This run uses the IHP SG13G2 PDK with a modified .lib file. The gates' delay, capacitance and power values were changed, so the results differ from those of the original IHP SG13G2. The other PDK files (.lef, .gds, wire RC) are unchanged.

`config.mk`:
```
export PLATFORM = ihp-sg13g2
export DESIGN_NAME = mmcm_ps_responder
export DESIGN_NICKNAME = d
export VERILOG_FILES = /design/src/rtl/mmcm_ps_pkg.sv /design/src/rtl/mmcm_ps_phase_acc.sv /design/src/rtl/mmcm_ps_responder.sv
export SDC_FILE = /design/constraint.sdc
export NUM_CORES = 1
export LEC_CHECK = 0
export ABC_AREA = 1
export ABC_CLOCK_PERIOD_IN_PS = 1700
export BUFFER_PORTS_ARGS = -buffer_cell sg13g2_buf_2
export CAP_MARGIN = 20
export CORE_MARGIN = 22
export CORE_UTILIZATION = 40
export DETAILED_ROUTE_END_ITERATION = 12
export LIB_FILES = /design/modified/sg13g2_stdcell_typ_1p20V_25C.lib
export PLACE_DENSITY = 0.56
export SYNTH_ARGS = -nofsm -noshare
export SYNTH_HDL_FRONTEND = slang
export SYNTH_HIERARCHICAL = 1
export SYNTH_SLANG_ARGS = --single-unit
export TNS_END_PERCENT = 30
```
`constraint.sdc`:
```
create_clock -name clk_usb -period 1.7 [get_ports clk_usb]
set_input_delay 0 -clock clk_usb [delete_from_list [all_inputs] [get_ports clk_usb]]
set_output_delay 0 -clock clk_usb [all_outputs]
set_load 0.005 [all_outputs]
```
`src/rtl/mmcm_ps_pkg.sv`:
```
// Shared constants for the MMCM phase-shift responder and the initiator benches that drive it.
package mmcm_ps_pkg;

  localparam logic [1:0] ST_IDLE  = 2'd0;
  localparam logic [1:0] ST_COUNT = 2'd1;
  localparam logic [1:0] ST_DONE  = 2'd2;

  localparam int unsigned DEFAULT_LATENCY          = 12;
  localparam int unsigned DEFAULT_STEPS_PER_PERIOD = 448;

endpackage

```
`src/rtl/mmcm_ps_phase_acc.sv`:
```
// Phase position tracker: modulo phase register plus a saturating signed step offset.
module mmcm_ps_phase_acc #(
  parameter int unsigned STEPS_PER_PERIOD = 448,
  parameter int unsigned OFFSET_W         = 16
) (
  input  logic                                clk_usb,
  input  logic                                reset,
  input  logic                                step_en,
  input  logic                                step_inc,
  output logic [$clog2(STEPS_PER_PERIOD)-1:0] phase_mod,
  output logic signed [OFFSET_W-1:0]          offset
);

  localparam int unsigned PHASE_W = $clog2(STEPS_PER_PERIOD);

  localparam logic [PHASE_W-1:0]         PHASE_MAX = PHASE_W'(STEPS_PER_PERIOD - 1);
  localparam logic signed [OFFSET_W-1:0] OFF_MAX   = {1'b0, {(OFFSET_W-1){1'b1}}};
  localparam logic signed [OFFSET_W-1:0] OFF_MIN   = {1'b1, {(OFFSET_W-1){1'b0}}};

  logic [PHASE_W-1:0]         phase_q, phase_d;
  logic signed [OFFSET_W-1:0] offset_q, offset_d;

  // Phase always wraps; only the offset saturates.
  always_comb begin
    phase_d  = phase_q;
    offset_d = offset_q;
    if (step_en) begin
      if (step_inc) begin
        phase_d  = (phase_q == PHASE_MAX) ? '0 : phase_q + 1'b1;
        offset_d = (offset_q == OFF_MAX) ? offset_q : offset_q + 1'b1;
      end else begin
        phase_d  = (phase_q == '0) ? PHASE_MAX : phase_q - 1'b1;
        offset_d = (offset_q == OFF_MIN) ? offset_q : offset_q - 1'b1;
      end
    end
  end

  always_ff @(posedge clk_usb) begin
    if (reset) begin
      phase_q  <= '0;
      offset_q <= '0;
    end else begin
      phase_q  <= phase_d;
      offset_q <= offset_d;
    end
  end

  assign phase_mod = phase_q;
  assign offset    = offset_q;

endmodule

```
`src/rtl/mmcm_ps_responder.sv`:
```
// MMCM dynamic phase-shift responder (PSEN/PSINCDEC/PSDONE, MMCM side).
// Define MMCM_PS_RESPONDER_STATS_EN to add saturating increment/decrement completion counters.
module mmcm_ps_responder
  import mmcm_ps_pkg::*;
#(
  parameter int unsigned LATENCY          = DEFAULT_LATENCY,
  parameter int unsigned STEPS_PER_PERIOD = DEFAULT_STEPS_PER_PERIOD,
  parameter int unsigned OFFSET_W         = 16
) (
  input  logic                                clk_usb,
  input  logic                                reset,
  input  logic                                I_psen,
  input  logic                                I_psincdec,
  input  logic                                I_clear_err,
  output logic                                O_psdone,
  output logic                                O_busy,
  output logic [$clog2(STEPS_PER_PERIOD)-1:0] O_phase_mod,
  output logic signed [OFFSET_W-1:0]          O_offset,
`ifdef MMCM_PS_RESPONDER_STATS_EN
  output logic [15:0]                         O_inc_count,
  output logic [15:0]                         O_dec_count,
`endif
  output logic                                O_overrun
);

  // Counter only ever holds LATENCY-2 down to 0.
  localparam int unsigned CNT_W = (LATENCY > 2) ? $clog2(LATENCY - 1) : 1;

  logic [1:0]       state_q, state_d;
  logic [CNT_W-1:0] cnt_q, cnt_d;
  logic             incdec_q, incdec_d;
  logic             overrun_q, overrun_d;
  logic             step_done;

  always_comb begin
    state_d   = state_q;
    cnt_d     = cnt_q;
    incdec_d  = incdec_q;
    overrun_d = overrun_q;
    step_done = 1'b0;
    if (I_clear_err) begin
      overrun_d = 1'b0;
    end
    case (state_q)
      ST_IDLE, ST_DONE: begin
        if (I_psen) begin
          incdec_d = I_psincdec;
          cnt_d    = CNT_W'(LATENCY - 2);
          state_d  = ST_COUNT;
        end else begin
          state_d = ST_IDLE;
        end
      end
      ST_COUNT: begin
        // A request while a step is in flight is dropped and flagged; set beats clear.
        if (I_psen) begin
          overrun_d = 1'b1;
        end
        if (cnt_q == '0) begin
          state_d   = ST_DONE;
          step_done = 1'b1;
        end else begin
          cnt_d = cnt_q - 1'b1;
        end
      end
      default: state_d = ST_IDLE;
    endcase
  end

  always_ff @(posedge clk_usb) begin
    if (reset) begin
      state_q   <= ST_IDLE;
      cnt_q     <= '0;
      incdec_q  <= 1'b0;
      overrun_q <= 1'b0;
    end else begin
      state_q   <= state_d;
      cnt_q     <= cnt_d;
      incdec_q  <= incdec_d;
      overrun_q <= overrun_d;
    end
  end

  // The accumulator steps on the edge entering DONE so its value lands with psdone.
  mmcm_ps_phase_acc #(
    .STEPS_PER_PERIOD (STEPS_PER_PERIOD),
    .OFFSET_W         (OFFSET_W)
  ) u_phase_acc (
    .clk_usb   (clk_usb),
    .reset     (reset),
    .step_en   (step_done),
    .step_inc  (incdec_q),
    .phase_mod (O_phase_mod),
    .offset    (O_offset)
  );

  assign O_psdone  = (state_q == ST_DONE);
  assign O_busy    = (state_q == ST_COUNT);
  assign O_overrun = overrun_q;

`ifdef MMCM_PS_RESPONDER_STATS_EN
  logic [15:0] inc_count_q, dec_count_q;

  always_ff @(posedge clk_usb) begin
    if (reset || I_clear_err) begin
      inc_count_q <= '0;
      dec_count_q <= '0;
    end else if (step_done) begin
      if (incdec_q && (inc_count_q != 16'hFFFF)) begin
        inc_count_q <= inc_count_q + 16'd1;
      end
      if (!incdec_q && (dec_count_q != 16'hFFFF)) begin
        dec_count_q <= dec_count_q + 16'd1;
      end
    end
  end

  assign O_inc_count = inc_count_q;
  assign O_dec_count = dec_count_q;
`endif

endmodule

```
`ihp-sg13g2_excerpts/config.mk`:
```
# Excerpt of ihp-sg13g2/config.mk
# A value set with ?= is a default, which the design's own settings replace.
export DONT_USE_CELLS += \
sg13g2_lgcp_1 \
sg13g2_sighold \
sg13g2_slgcp_1 \
sg13g2_dfrbp_2
export MIN_ROUTING_LAYER    ?= Metal2
export MAX_ROUTING_LAYER    ?= Metal5
```
`ihp-sg13g2_excerpts/tech.lef`:
```
# Excerpt of ihp-sg13g2/lef/sg13g2_tech.lef
LAYER Metal2
  TYPE ROUTING ;
  DIRECTION VERTICAL ;
  PITCH 0.48 ;
  WIDTH 0.20 ;
END Metal2
LAYER Metal3
  TYPE ROUTING ;
  DIRECTION HORIZONTAL ;
  PITCH 0.42 ;
  WIDTH 0.20 ;
END Metal3
LAYER Metal4
  TYPE ROUTING ;
  DIRECTION VERTICAL ;
  PITCH 0.48 ;
  WIDTH 0.20 ;
END Metal4
LAYER Metal5
  TYPE ROUTING ;
  DIRECTION HORIZONTAL ;
  PITCH 0.42 ;
  WIDTH 0.20 ;
END Metal5
# Excerpt of ihp-sg13g2/lef/sg13g2_stdcell.lef
SITE CoreSite
  CLASS CORE ;
  SIZE 0.48 BY 3.78 ;
END CoreSite
```
`ihp-sg13g2_excerpts/setRC.tcl`:
```
# Excerpt of ihp-sg13g2/setRC.tcl
# Resistance in kohm and capacitance in pF, per um of wire. Final timing uses extracted values instead.
set_layer_rc -layer Metal2 -resistance 2.53519E-03 -capacitance 1.69121E-04
set_layer_rc -layer Metal3 -resistance 1.54329E-03 -capacitance 1.82832E-04
set_layer_rc -layer Metal4 -resistance 6.31424E-04 -capacitance 1.66454E-04
set_layer_rc -layer Metal5 -resistance 6.84051E-04 -capacitance 8.57431E-05
set_wire_rc -signal -resistance 2.07259E-03 -capacitance 1.73072E-04
set_wire_rc -clock -resistance 2.48603E-03 -capacitance 1.44812E-04
```
`ihp-sg13g2_excerpts/modified/cells.lib`:
```
/* Modified .lib (not the original IHP SG13G2 values) */
/* An excerpt, not the whole library; the values are the modified ones that the flow read. It holds,
   for a selection of cell families, the type with the most instances after synthesis (run 1). Some
   cells of the worst setup path after synthesis (run 1) are included. Delay tables are given for
   some arcs of that path, cut to the rows and columns near its slews and loads. Of an arc's
   conditions, only those that set its delay on the path are kept. The other tables are samples, cut
   to their first index points. Other cells, attributes and tables are omitted. */
/* /design/modified/sg13g2_stdcell_typ_1p20V_25C.lib (modified) */
library (sg13g2_stdcell_typ_1p20V_25C) {
  delay_model : table_lookup;
  capacitive_load_unit (1,pf);
  leakage_power_unit : "1pW";
  time_unit : "1ns";
  voltage_unit : "1V";
  input_threshold_pct_fall : 50;
  input_threshold_pct_rise : 50;
  nom_voltage : 1.2;
  output_threshold_pct_fall : 50;
  output_threshold_pct_rise : 50;
  slew_lower_threshold_pct_fall : 20;
  slew_lower_threshold_pct_rise : 20;
  slew_upper_threshold_pct_fall : 80;
  slew_upper_threshold_pct_rise : 80;
  power_lut_template (POWER_7x7ds1) {
    variable_1 : input_transition_time;
    variable_2 : total_output_net_capacitance;
  }
  lu_table_template (TIMING_DELAY_7x7ds1) {
    variable_1 : input_net_transition;
    variable_2 : total_output_net_capacitance;
  }
  power_lut_template (passive_POWER_7x1ds1) {
    variable_1 : input_transition_time;
  }
  cell (sg13g2_a21oi_1) {
    area : 9.072;
    cell_leakage_power : 154.544;
    pin (Y) {
      direction : "output";
      function : "!((A1*A2)+B1)";
      timing () {
        related_pin : "B1";
        timing_sense : negative_unate;
        timing_type : combinational;
        when : "(A1 * !A2)";
        cell_rise (TIMING_DELAY_7x7ds1) {
          index_1 ("0.0186, 0.0966, 0.174");
          index_2 ("0.001, 0.0234, 0.039");
          values ( \
            "0.0336314, 0.13519, 0.20403", \
            "0.0543204, 0.16197, 0.230998", \
            "0.0669277, 0.187509, 0.257257" \
          );
        }
      }
      internal_power () {
        related_pin : "B1";
        rise_power (POWER_7x7ds1) {
          index_1 ("0.0186, 0.0966, 0.174");
          index_2 ("0.001, 0.0234, 0.039");
          values ( \
            "0.00271188, 0.00325296, 0.00320304", \
            "0.00264, 0.00295201, 0.00301009", \
            "0.00282622, 0.00285944, 0.0029314" \
          );
        }
      }
    }
    pin (A1) {
      direction : "input";
      capacitance : 0.00253169;
    }
    pin (A2) {
      direction : "input";
      capacitance : 0.00256157;
    }
    pin (B1) {
      direction : "input";
      capacitance : 0.00241776;
    }
  }
  cell (sg13g2_and2_1) {
    area : 9.072;
    cell_leakage_power : 202.287;
    pin (X) {
      direction : "output";
      function : "(A*B)";
      timing () {
        related_pin : "A";
        timing_sense : positive_unate;
        timing_type : combinational;
        cell_rise (TIMING_DELAY_7x7ds1) {
          index_1 ("0.0186, 0.0966");
          index_2 ("0.001, 0.0234");
          values ( \
            "0.0457453, 0.0932066", \
            "0.0679562, 0.116089" \
          );
        }
      }
    }
    pin (A) {
      direction : "input";
      capacitance : 0.0022883;
    }
    pin (B) {
      direction : "input";
      capacitance : 0.00228251;
    }
  }
  cell (sg13g2_buf_2) {
    area : 9.072;
    cell_leakage_power : 230.562;
    pin (X) {
      direction : "output";
      function : "A";
      timing () {
        related_pin : "A";
        timing_sense : positive_unate;
        timing_type : combinational;
        cell_rise (TIMING_DELAY_7x7ds1) {
          index_1 ("0.0186, 0.0966");
          index_2 ("0.001, 0.0468");
          values ( \
            "0.0543863, 0.122416", \
            "0.0907031, 0.159781" \
          );
        }
      }
    }
    pin (A) {
      direction : "input";
      capacitance : 0.00295976;
    }
  }
  cell (sg13g2_dfrbpq_1) {
    area : 48.9888;
    cell_leakage_power : 694.302;
    pin (Q) {
      direction : "output";
      function : "IQ";
      timing () {
        related_pin : "CLK";
        timing_sense : non_unate;
        timing_type : rising_edge;
        cell_rise (TIMING_DELAY_7x7ds1) {
          index_1 ("0.0186, 0.0966, 0.174");
          index_2 ("0.001, 0.0234, 0.039");
          values ( \
            "0.118797, 0.168383, 0.201303", \
            "0.147351, 0.197374, 0.230382", \
            "0.16686, 0.21679, 0.24979" \
          );
        }
      }
    }
    pin (CLK) {
      direction : "input";
      capacitance : 0.00293586;
      internal_power () {
        rise_power (passive_POWER_7x1ds1) {
          index_1 ("0.0186, 0.0966, 0.174");
          values ( \
            "0.0134771, 0.0130058, 0.013038" \
          );
        }
      }
    }
    pin (D) {
      direction : "input";
      capacitance : 0.0015048;
    }
    pin (RESET_B) {
      direction : "input";
      capacitance : 0.00539186;
    }
    ff (IQ,IQN) {
      clear : "RESET_B'";
      clocked_on : "CLK";
      next_state : "D";
    }
  }
  cell (sg13g2_inv_1) {
    area : 5.4432;
    cell_leakage_power : 117.186;
    pin (Y) {
      direction : "output";
      function : "!(A)";
      timing () {
        related_pin : "A";
        timing_sense : negative_unate;
        timing_type : combinational;
        cell_fall (TIMING_DELAY_7x7ds1) {
          index_1 ("0.0966, 0.174");
          index_2 ("0.001, 0.0234");
          values ( \
            "0.0285726, 0.084852", \
            "0.0362929, 0.109364" \
          );
        }
      }
    }
    pin (A) {
      direction : "input";
      capacitance : 0.00321154;
    }
  }
  cell (sg13g2_nand2_1) {
    area : 7.2576;
    cell_leakage_power : 97.4947;
    pin (Y) {
      direction : "output";
      function : "!(A*B)";
    }
    pin (A) {
      direction : "input";
      capacitance : 0.00337654;
    }
    pin (B) {
      direction : "input";
      capacitance : 0.0034844;
    }
  }
  cell (sg13g2_nand2_2) {
    area : 10.8864;
    pin (Y) {
      direction : "output";
      function : "!(A*B)";
      timing () {
        related_pin : "A";
        timing_sense : negative_unate;
        timing_type : combinational;
        cell_fall (TIMING_DELAY_7x7ds1) {
          index_1 ("0.0966, 0.174, 0.3294");
          index_2 ("0.001, 0.0468");
          values ( \
            "0.0428245, 0.149499", \
            "0.0532043, 0.181142", \
            "0.0671752, 0.230927" \
          );
        }
      }
    }
    pin (A) {
      direction : "input";
      capacitance : 0.0065422;
    }
    pin (B) {
      direction : "input";
      capacitance : 0.00668436;
    }
  }
  cell (sg13g2_nor2_1) {
    area : 7.2576;
    cell_leakage_power : 198.187;
    pin (Y) {
      direction : "output";
      function : "!(A+B)";
    }
    pin (A) {
      direction : "input";
      capacitance : 0.00316231;
    }
    pin (B) {
      direction : "input";
      capacitance : 0.00303582;
    }
  }
  cell (sg13g2_nor2_2) {
    area : 10.8864;
    pin (Y) {
      direction : "output";
      function : "!(A+B)";
      timing () {
        related_pin : "B";
        timing_sense : negative_unate;
        timing_type : combinational;
        cell_rise (TIMING_DELAY_7x7ds1) {
          index_1 ("0.0186, 0.0966, 0.174");
          index_2 ("0.001, 0.0234, 0.039, 0.0648");
          values ( \
            "0.0400686, 0.128119, 0.187018, 0.283492", \
            "0.0665445, 0.171882, 0.232103, 0.329253", \
            "0.0801683, 0.208481, 0.274028, 0.373854" \
          );
        }
      }
    }
    pin (A) {
      direction : "input";
      capacitance : 0.00603545;
    }
    pin (B) {
      direction : "input";
      capacitance : 0.00582849;
    }
  }
  cell (sg13g2_o21ai_1) {
    area : 9.072;
    cell_leakage_power : 235.55;
    pin (Y) {
      direction : "output";
      function : "!((A1+A2)*B1)";
      timing () {
        related_pin : "A2";
        timing_sense : negative_unate;
        timing_type : combinational;
        cell_fall (TIMING_DELAY_7x7ds1) {
          index_1 ("0.0186, 0.0966");
          index_2 ("0.001, 0.0234");
          values ( \
            "0.0369631, 0.125653", \
            "0.0588117, 0.158617" \
          );
        }
      }
    }
    pin (A1) {
      direction : "input";
      capacitance : 0.00407958;
    }
    pin (A2) {
      direction : "input";
      capacitance : 0.00404213;
    }
    pin (B1) {
      direction : "input";
      capacitance : 0.00388365;
    }
  }
  cell (sg13g2_or2_1) {
    area : 9.072;
    cell_leakage_power : 260.812;
    pin (X) {
      direction : "output";
      function : "(A+B)";
      timing () {
        related_pin : "A";
        timing_sense : positive_unate;
        timing_type : combinational;
        cell_rise (TIMING_DELAY_7x7ds1) {
          index_1 ("0.0186, 0.0966, 0.174");
          index_2 ("0.001, 0.0234");
          values ( \
            "0.054112, 0.117447", \
            "0.0897892, 0.153627", \
            "0.112797, 0.177469" \
          );
        }
      }
    }
    pin (A) {
      direction : "input";
      capacitance : 0.00237;
    }
    pin (B) {
      direction : "input";
      capacitance : 0.00220524;
    }
  }
  cell (sg13g2_tiehi) {
    area : 7.2576;
    cell_leakage_power : 137.036;
    pin (L_HI) {
      direction : "output";
      function : "1";
    }
  }
  cell (sg13g2_xnor2_1) {
    area : 14.5152;
    cell_leakage_power : 344.738;
    pin (Y) {
      direction : "output";
      function : "!(A^B)";
      timing () {
        related_pin : "A";
        timing_sense : non_unate;
        timing_type : combinational;
        cell_rise (TIMING_DELAY_7x7ds1) {
          index_1 ("0.0186, 0.0966, 0.174");
          index_2 ("0.001, 0.0234, 0.039");
          values ( \
            "0.0435169, 0.149132, 0.221078", \
            "0.0655502, 0.174866, 0.247103", \
            "0.0792378, 0.197094, 0.269954" \
          );
        }
      }
      internal_power () {
        related_pin : "B";
        rise_power (POWER_7x7ds1) {
          index_1 ("0.0186, 0.0966, 0.174");
          index_2 ("0.001, 0.0234, 0.039");
          values ( \
            "0.00715919, 0.00712944, 0.00696702", \
            "0.00685572, 0.00699761, 0.00696313", \
            "0.00686075, 0.00701015, 0.00696066" \
          );
        }
      }
    }
    pin (A) {
      direction : "input";
      capacitance : 0.00505961;
    }
    pin (B) {
      direction : "input";
      capacitance : 0.00457948;
    }
  }
}
```
The following results are with the modified .lib, not the original.
* Use of the excerpt's cells after synthesis (run 1) *
cells by type
  library cell                   number  total area (µm²)
  inv_1                          62      337.5
  a21oi_1                        47      426.4
  dfrbpq_1                       33      1,616.6
  nand2_1                        29      210.5
  nor2_1                         29      210.5
  xnor2_1                        24      348.4
  o21ai_1                        11      99.8
  and2_1                         9       81.6
  buf_2                          4       36.3
  nand2_2                        3       32.7
  nor2_2                         3       32.7
  tiehi                          2       14.5
  or2_1                          1       9.1
  types not in the excerpt (20)  70      843.5
  all cells                      327     4,299.9

* Worst setup path after synthesis (run 1), arc by arc *
No wires, ideal clock.

start of the path
  kind = reg-to-reg
  clock arrival at the launching flip-flop = 0.0000 ns

arcs
  library cell  arc     edge in and out  slew at the input (ns)  load capacitance (pF)  arc delay (ns)  arrival at the output (ns)
  dfrbpq_1      CLK->Q  rise->rise       0.0000                  0.0128                 0.1380          0.1380
  inv_4         A->Y    rise->fall       0.0474                  0.0113                 0.0212          0.1593
  nor2_2        B->Y    fall->rise       0.0142                  0.0239                 0.1276          0.2869
  nor2b_2       B_N->Y  rise->rise       0.1485                  0.0190                 0.2413          0.5282
  inv_1         A->Y    rise->fall       0.1379                  0.0057                 0.0464          0.5746
  nor2_1        A->Y    fall->rise       0.0326                  0.0109                 0.1352          0.7098
  nand2_2       A->Y    rise->fall       0.1423                  0.0292                 0.1224          0.8322
  inv_1         A->Y    fall->rise       0.1003                  0.0113                 0.0584          0.8906
  buf_2         A->X    rise->rise       0.0484                  0.0271                 0.1073          0.9978
  o21ai_1       A2->Y   rise->fall       0.0645                  0.0024                 0.0556          1.0534
  a21oi_1       B1->Y   fall->rise       0.0365                  0.0015                 0.0407          1.0941

end of the path
  data arrival time = 1.0941 ns
  data required time = 1.6090 ns
  slack = 0.5149 ns

The following results are with the modified .lib, not the original.
==> results of run 1 <==
[synth_stat cells, drive strengths merged]
| library cell | count | area, um^2 |
|---|---|---|
| buf | 9 | 127 |
| nor4 | 4 | 54.4 |
| a22oi | 6 | 65.1 |
| nand2 | 32 | 243 |
| tiehi | 2 | 14.5 |
| a221oi | 6 | 87.1 |
| and3 | 2 | 25.4 |
| a21o | 1 | 12.7 |
| nand3 | 9 | 81.6 |
| xor2 | 4 | 58.1 |
| or2 | 1 | 9.07 |
| nor2 | 32 | 243 |
| a21oi | 56 | 557 |
| dfrbpq | 33 | 1620 |
| xnor2 | 24 | 348 |
| nand4 | 4 | 43.5 |
| o21ai | 11 | 99.8 |
| nand2b | 3 | 32.7 |
| inv | 66 | 374 |
| nor2b | 5 | 52.6 |
| and2 | 9 | 81.6 |
| nor3 | 8 | 72.6 |
[power groups by stage]
stage / Sequential, mW / Combinational, mW / Clock (mW)
after floorplan: 1.47 / 0.481 / 0
after global placement: 1.48 / 0.620 / 0
after detailed placement: 1.48 / 0.625 / 0
after CTS: 1.46 / 0.637 / 0.500
after global routing: 1.47 / 0.716 / 0.530
final: 1.46 / 0.631 / 0.485
[cells in the final DEF (no fill, tap or decap), types with 6 or more instances in the layout]
cell type / instances
dfrbpq_1: 33
nand2_1: 29
and2_1: 9
a221oi_1: 6
a21oi_2: 9
nor3_1: 8
tiehi: 33
a22oi_1: 6
buf_2: 34
inv_1: 69
nand3_1: 9
o21ai_1: 11
xnor2_1: 24
buf_4: 9
a21oi_1: 47
nor2_1: 29
buf_1: 13
[layer usage]
metal,wire length [um],GRT usage
Metal5,0,0
Metal2,4150,0.130
Metal3,3820,0.0913
Metal4,79,0
[critical path, stage by stage (launching register included)]
cell,delay (ns)
dfrbpq_1,0.23
buf_1,0.20
xor2_1,0.14
nor2b_2,0.11
a21oi_2,0.07
nor4_2,0.12
a22oi_1,0.12
nor2_2,0.08
a22oi_1,0.06
xnor2_1,0.07
a21oi_2,0.05
nor2_1,0.06
[per-stage QoR]
step / area, um^2 / cells / hold WS, ns / total power, mW / util
after floorplan: 4530 / 358 / 0.0541 / 1.95 / -
after global placement: 4800 / 396 / 0.189 / 2.10 / 0.456
after detailed placement: 4800 / 396 / 0.188 / 2.10 / 0.456
after CTS: 5030 / 416 / 0.233 / 2.60 / 0.478
after global routing: 5030 / 416 / 0.253 / 2.72 / 0.478
final: 5030 / 416 / 0.232 / 2.58 / 0.478
[cell families after synthesis]
kind of cell,share of synthesized area
other,0.00338
AO/OA/AOI/OAI,0.191
buffers and inverters,0.116
flip-flops,0.376
XOR/XNOR,0.0945
AND/OR/NAND/NOR,0.219
[sequential cells by signal, indices dropped and copies added (netlist names)]
signal,count
state_q,2
cnt_q,4
incdec_q,1
O_overrun,1
u_phase_acc/offset,16
u_phase_acc/phase_mod,9
[what timing repair did]
item                                   CTS  global route
resized for setup                        0             0
hold buffers                             4             0
setup buffers                            0             0
setup endpoints to repair                0             0
endpoints found under the hold margin    5             0
[how the worst max path moves through the flow]
stage / startpoint / to / slack, ns / cells past startpoint
floorplan: state_q[0] / u_phase_acc/offset[13] / 0.51 / 10
global placement: incdec_q / u_phase_acc/offset[14] / 0.36 / 9
detailed placement: incdec_q / u_phase_acc/offset[14] / 0.31 / 11
CTS: incdec_q / u_phase_acc/offset[14] / 0.30 / 11
global route: incdec_q / u_phase_acc/offset[14] / 0.18 / 11
finish: incdec_q / u_phase_acc/offset[14] / 0.31 / 11
[final cells by class]
type / instances / share of cell area
Multi-Input combinational cell: 217 / 0.431
Sequential cell: 33 / 0.321
Timing Repair Buffer: 51 / 0.0930
Inverter: 66 / 0.0742
Tie cell: 33 / 0.0476
Clock buffer: 9 / 0.0259
Clock inverter: 7 / 0.00757
==> reports/qor.txt, run 1 <==
max-slew violations: 0
Seq pwr share: 0.567
P_sw: 0.632 mW
clock root buffer: buf_4
reg2reg setup slack: 0.31 ns
clock-pin slew on the worst setup and hold paths: 0.04 ns
Mapped Avg Cell Area: 13.2 um^2
number of clock sinks: 33
Clk pwr share: 0.188
Slew HR: 0.872
CP startpoint kind: register
r2r startpoint: incdec_q
hold path start: cnt_q[1]
drc violations: 0
maximum VDD drop: 18.5 mV
DR pass1 iterations: 4
maximum buffer depth of the clock tree: 2
max frequency: 718 MHz
sw frac: 0.245
Num CTS Buffers: 9
Worst Setup End Kind: register
vias per inst: 5.26
die height: 148 um
post-layout min period: 1.39 ns
gpl congestion: 0.484
Tap Count: 0
R2R depth: 11
multi-input gate area in the final layout: 2170 um^2
antenna violations before repair: 0
Initial Util: 0.408
port bufs: 32
Nets: 416
worst slew pin tran: 0.321 ns
detailed-route wire length per cell: 19.4 um
Leak Pwr: 782 nW
final setup violation count: 0
RSZ-0062 raised after global routing: no
PwrDens: 512 nW/um^2
crit-path max FO: 8
H-tree level count: 3
Reg area: 1620 um^2
num ports: 33
die area: 21,800 um^2
Final ANT Viol Nets: 0
number of max-fanout violations in the final report: 0
Worst Path Arrival: 1.53 ns
Reg-to-Reg End: u_phase_acc/offset[14]
Vias: 2,189
fraction of layout cells with a size suffix above 1: 0.159
Required @ worst endpoint: 1.83 ns
TritonCTS clock tree: done
largest net degree at the start of global routing: 9
Synth cell types: 33
internal power: 1.94 mW
Layout Area Growth over Synthesis: 17.1%
Die W: 148 um
Seq/Total Area, Yosys: 0.376
# Max-Cap Violations: 0
Final HPWL DP: 6.33 mm
Place WS: 0.310 ns
status: finished clean
Fin. Hold Viols: 0
WS Path Type: reg -> reg
Cell Rows: 27
Hold Crit Depth: 2
Layout fillers: 692
Gate power share: 0.245
core area: 10,500 um^2
Worst Hold End: cnt_q[1]
Hold WC Path Type: reg -> reg
final setup TNS: 0 ns
n_diodes: 0
GRT Residual Overflow: 0
vias in the first global route: 2,281
first-pass GRT wire length: 13.3 mm
clock skew: 0.00710 ns
Tcrit/Tclk final: 0.820
DR iter-0 viols: 98
synthesis-stage register bit count: 33
routed wire length: 8.05 mm
GRT Total Usage: 0.0543
Clock Latency Late Sink: 0.23 ns
worst setup margin: 0.306 ns
Mapped Area: 4300 um^2
Ys Warns: 4
Syn Inst Count: 327
Power figures use the tool's default switching activity.
==> run 2, diff against run 1 <==
- ABC_AREA: 1 -> 0
- ABC_CLOCK_PERIOD_IN_PS: 1700 -> 1250
- PLACE_DENSITY: 0.56 -> 0.58
- clock period: 1.7 -> 1.25 ns (I/O delays scaled with it)
The following results are with the modified .lib, not the original.
==> reports/qor.txt, run 2 <==
crit-path max FO: 4
post-layout min period: 1.27 ns
Hold WC Path Type: in -> reg
R2R depth: 9
r2r startpoint: incdec_q
Final ANT Viol Nets: 0
Seq/Total Area, Yosys: 0.393
Slew HR: 0.887
maximum buffer depth of the clock tree: 2
CP endpoint: u_phase_acc/offset[2]
worst setup margin: -0.0248 ns
# Max-Cap Violations: 0
largest net degree at the start of global routing: 9
synthesis-stage register bit count: 33
TritonCTS clock tree: done
gpl congestion: 0.494
GRT Total Usage: 0.0572
Clock Latency Late Sink: 0.23 ns
Num CTS Buffers: 9
Reg-to-Reg End: u_phase_acc/offset[2]
Cell Rows: 26
GRT Residual Overflow: 0
clock skew: 0.00762 ns
antenna violations before repair: 0
Synth top cells by count: 43 x nor2_1, 33 x dfrbpq_1, 16 x mux2_1, 14 x nor2b_1, 13 x o21ai_1
number of clock sinks: 33
Yosys top cell by area: dfrbpq_1
Worst Setup End Kind: register
commonest non-fill, non-tap cell in the layout: buf_1
Synth cell types: 36
detailed-route wire length per cell: 21.4 um
ys flop type: dfrbpq_1
max frequency: 784 MHz
Required @ worst endpoint: 1.39 ns
WS Path Type: reg -> reg
Layout fillers: 609
cell with the most instances after synthesis: nor2_1
num ports: 33
clock root buffer: buf_4
core area: 9950 um^2
die area: 21,200 um^2
RSZ-0062 raised after global routing: yes
max-slew violations: 0
Layout Area Growth over Synthesis: 28.4%
top post-synthesis cells by area: dfrbpq_1 39%, nor2_1 7.6%, mux2_1 7.1%
Ys Warns: 4
max reg flops: 16
H-tree level count: 3
reg2reg setup slack: -0.02 ns
Mapped Area: 4120 um^2
failing checks: negative setup slack
vias in the first global route: 2,188
Final Hold Slack: 0.107 ns
Synth top area share: 0.393
clock-pin slew on the worst setup and hold paths: 0.04 ns
Syn Inst Count: 265
Nets: 398
Fin. Hold Viols: 0
Tcrit/Tclk final: 1.02
vias per inst: 5.54
fraction of layout cells with a size suffix above 1: 0.226
CP startpoint kind: register
most frequent cells in the layout: 50 x buf_1, 44 x buf_2, 42 x nor2_1
number of max-fanout violations in the final report: 0
Initial Util: 0.414
routed wire length: 8.53 mm
Mapped Avg Cell Area: 15.5 um^2
die height: 145 um
PwrDens: 661 nW/um^2
first-pass GRT wire length: 13.5 mm
Place WS: -0.102 ns
Vias: 2,206
Final HPWL DP: 6.50 mm
crit path from: incdec_q
Tap Count: 0
Die W: 145 um
drc violations: 0
Power Total: 3.49 mW
maximum VDD drop: 5.28 mV
worst slew pin tran: 0.282 ns
n_diodes: 0
final setup violation count: 8
status: finished with violations
DR iter-0 viols: 141
port bufs: 32
Leak Pwr: 683 nW
Worst Path Arrival: 1.41 ns
DR pass1 iterations: 4
[run 2: cell count changes in the layout (fill, tap and decap cells not counted), sizes merged, moves of 15 or more]
cell,before,now
a21oi,56,12
buf,56,107
inv,73,18
mux2,0,16
nand2,32,9
nor4,4,19
xnor2,24,4
[run 2: cells by family after synthesis]
family / count (synthesis) / share of synthesized area
compound gates: 35 / 0.0837
other cells: 2 / 0.00353
flops: 33 / 0.393
mux: 16 / 0.0705
xor+xnor: 9 / 0.0317
buf+inv: 26 / 0.0705
simple gates: 144 / 0.347
[run 2: how the worst min path moves through the flow]
stage | from | to | slack (ns) | cells past startpoint
finish | reset | cnt_q[3] | 0.11 | 4
global placement | I_psincdec | incdec_q | 0.16 | 3
floorplan | reset | cnt_q[0] | 0.04 | 1
detailed placement | I_psincdec | incdec_q | 0.16 | 3
CTS | reset | cnt_q[3] | 0.10 | 4
global route | reset | u_phase_acc/offset[1] | 0.11 | 3
[run 2: stage by stage]
| stage | util | TNS (ns) | area, um^2 | instances |
|---|---|---|---|---|
| after global placement | 0.494 | -0.335 | 4920 | 372 |
| after global routing | 0.531 | -1.05 | 5290 | 398 |
| after detailed placement | 0.494 | -0.597 | 4920 | 372 |
| after floorplan | - | -0.146 | 4370 | 296 |
| final | 0.531 | -0.0923 | 5290 | 398 |
| after CTS | 0.530 | -0.116 | 5270 | 399 |
[run 2: layout make-up]
cell class / instances / area (um^2) / area share
clock buffer: 9 / 131 / 0.0247
clock inverter: 7 / 38.1 / 0.00721
inverter: 11 / 63.5 / 0.0120
multi-input combinational: 204 / 2290 / 0.434
sequential: 33 / 1620 / 0.307
tie: 33 / 240 / 0.0453
timing repair buffer: 101 / 896 / 0.170
[run 2: where the power goes]
part	switching, mW	internal, mW
sequential	0.0678	1.91
clock	0.297	0.353
combinational	0.420	0.445
total	0.785	2.71
[run 2: what timing repair did]
action	in CTS	in global routing
endpoints found under the setup margin	15	17
hold endpoints to repair	2	0
setup buffers	8	0
hold buffers	3	0
pin swaps	5	6
resized for setup	14	6
[run 2: critical path, cell delays in order, from the launching register on]
cell and delay, ns:
dfrbpq_2 0.16, buf_1 0.07, nand3_1 0.08, nor4_2 0.22, buf_1 0.13, buf_2 0.08
and2_2 0.10, buf_2 0.10, nor4_2 0.06, mux2_1 0.18
[run 2: routing by layer]
| layer | vias up | track usage | routed length, um |
|---|---|---|---|
| Metal1 | 1193 | - | - |
| Metal2 | 979 | 0.152 | 4680 |
| Metal3 | 34 | 0.0854 | 3690 |
| Metal4 | 0 | 0 | 160 |
| Metal5 | - | 0 | 0 |
==> run 3, diff against run 2 <==
- CORE_ASPECT_RATIO: not set -> 2
The following results are with the modified .lib, not the original.
==> reports/qor.txt, run 3 (synthesis results as in run 2) <==
status: finished with violations
failing checks: negative setup slack
Leak Pwr: 679 nW
Hold Crit Depth: 3
GRT Metal4 Usage: 0
core area: 10,000 um^2
Num CTS Buffers: 9
die area: 21,700 um^2
CP startpoint kind: register
Worst Path Arrival: 1.36 ns
Die W: 116 um
Reg-to-Reg End: u_phase_acc/offset[9]
GRT Residual Overflow: 0
largest net degree at the start of global routing: 9
commonest non-fill, non-tap cell in the layout: buf_1
Power Total: 3.90 mW
Vias: 2,219
routed wire length: 8.70 mm
max-slew violations: 0
GR Layer Usage Metal3: 0.0697
clock root buffer: buf_8
n_diodes: 0
Slew HR: 0.898
GRT Total Usage: 0.0574
final setup violation count: 7
gr busiest metal: Metal2
worst setup margin: -0.0324 ns
maximum buffer depth of the clock tree: 2
Required @ worst endpoint: 1.33 ns
first-pass GRT wire length: 13.7 mm
antenna violations before repair: 0
reg2reg setup slack: -0.03 ns
vias in the first global route: 2,130
Nets: 396
crit-path max FO: 3
final setup TNS: -0.0556 ns
Layout fillers: 611
Tap Count: 0
Cell Rows: 37
TritonCTS clock tree: done
drc violations: 0
Layout Area Growth over Synthesis: 30.1%
cell area after layout: 5360 um^2
H-tree level count: 3
fraction of layout cells with a size suffix above 1: 0.222
die height: 187 um
Initial Util: 0.412
WS Path Type: reg -> reg
worst slew pin tran: 0.256 ns
port bufs: 32
Final HPWL DP: 6.72 mm
DR iter-0 viols: 90
maximum VDD drop: 9.11 mV
clock skew: 0.00601 ns
placed inst area: 4900 um^2
Worst Setup End Kind: register
Fin. Hold Viols: 0
Hold WC Path Type: in -> reg
Clock Latency Late Sink: 0.18 ns
R2R depth: 7
Metal2 Track Usage GR: 0.174
Tcrit/Tclk final: 1.03
max frequency: 780 MHz
hold path start: I_psen
max reg flops: 16
num ports: 33
most frequent cells in the layout: 51 x buf_1, 42 x nor2_1, 42 x buf_2
Worst Hold End: O_overrun
PwrDens: 729 nW/um^2
detailed-route wire length per cell: 22.0 um
post-layout min period: 1.28 ns
gpl congestion: 0.493
DR pass1 iterations: 4
Final Hold Slack: 0.0161 ns
vias per inst: 5.60
Final ANT Viol Nets: 0
RSZ-0062 raised after global routing: yes
r2r startpoint: u_phase_acc/offset[1]
clock-pin slew on the worst setup and hold paths: 0.03 ns
number of max-fanout violations in the final report: 0
# Max-Cap Violations: 0
number of clock sinks: 33
## run 3: what timing repair did
action,CTS,global route
hold endpoints to repair,1,0
pin swaps,1,12
endpoints found under the setup margin,13,17
hold buffers,1,0
resized for setup,2,17
setup buffers,1,9
## run 3: critical path, stage by stage, from the launching register on
cell      delay [ns]
dfrbpq_2        0.14
or4_1           0.23
buf_1           0.09
nor3_2          0.08
buf_2           0.11
a22oi_1         0.06
nor4_2          0.22
mux2_1          0.26
## run 3: worst max path at each step
stage	from	to	slack [ns]	cells after the start
5_1_grt	u_phase_acc/offset[1]	u_phase_acc/offset[9]	-0.08	7
3_5_place_dp	u_phase_acc/offset[0]	u_phase_acc/offset[14]	-0.03	7
6_report	u_phase_acc/offset[1]	u_phase_acc/offset[9]	-0.03	7
4_1_cts	u_phase_acc/offset[3]	u_phase_acc/offset[11]	-0.02	7
2_1_floorplan	incdec_q	u_phase_acc/offset[10]	-0.02	7
3_3_place_gp	u_phase_acc/offset[0]	u_phase_acc/offset[11]	-0.01	6
## run 3: metrics by stage
| stage | instances | setup WS, ns | util |
|---|---|---|---|
| final | 396 | -0.0324 | 0.535 |
| after detailed placement | 369 | -0.0257 | 0.490 |
| after global placement | 369 | -0.0127 | 0.490 |
| after CTS | 387 | -0.0228 | 0.518 |
| after floorplan | 296 | -0.0197 | - |
| after global routing | 396 | -0.0805 | 0.535 |
## run 3: layout make-up
class / instances / area, um^2 / area share
multi-input cells: 204 / 2300 / 0.430
flip-flops and latches: 33 / 1620 / 0.303
repair buffers: 99 / 876 / 0.164
tie cells: 33 / 240 / 0.0447
clock buffers: 9 / 212 / 0.0396
inverters: 11 / 63.5 / 0.0119
clock inverters: 7 / 38.1 / 0.00711
## run 3: layer usage
metal	vias to the layer above	wire, um
Metal5	-	7
Metal4	2	305
Metal3	60	2970
Metal2	965	5420
Metal1	1192	-
## run 3: power breakdown
group,switching [mW],internal (mW)
clock,0.344,0.683
sequential,0.0739,1.92
combinational,0.423,0.464
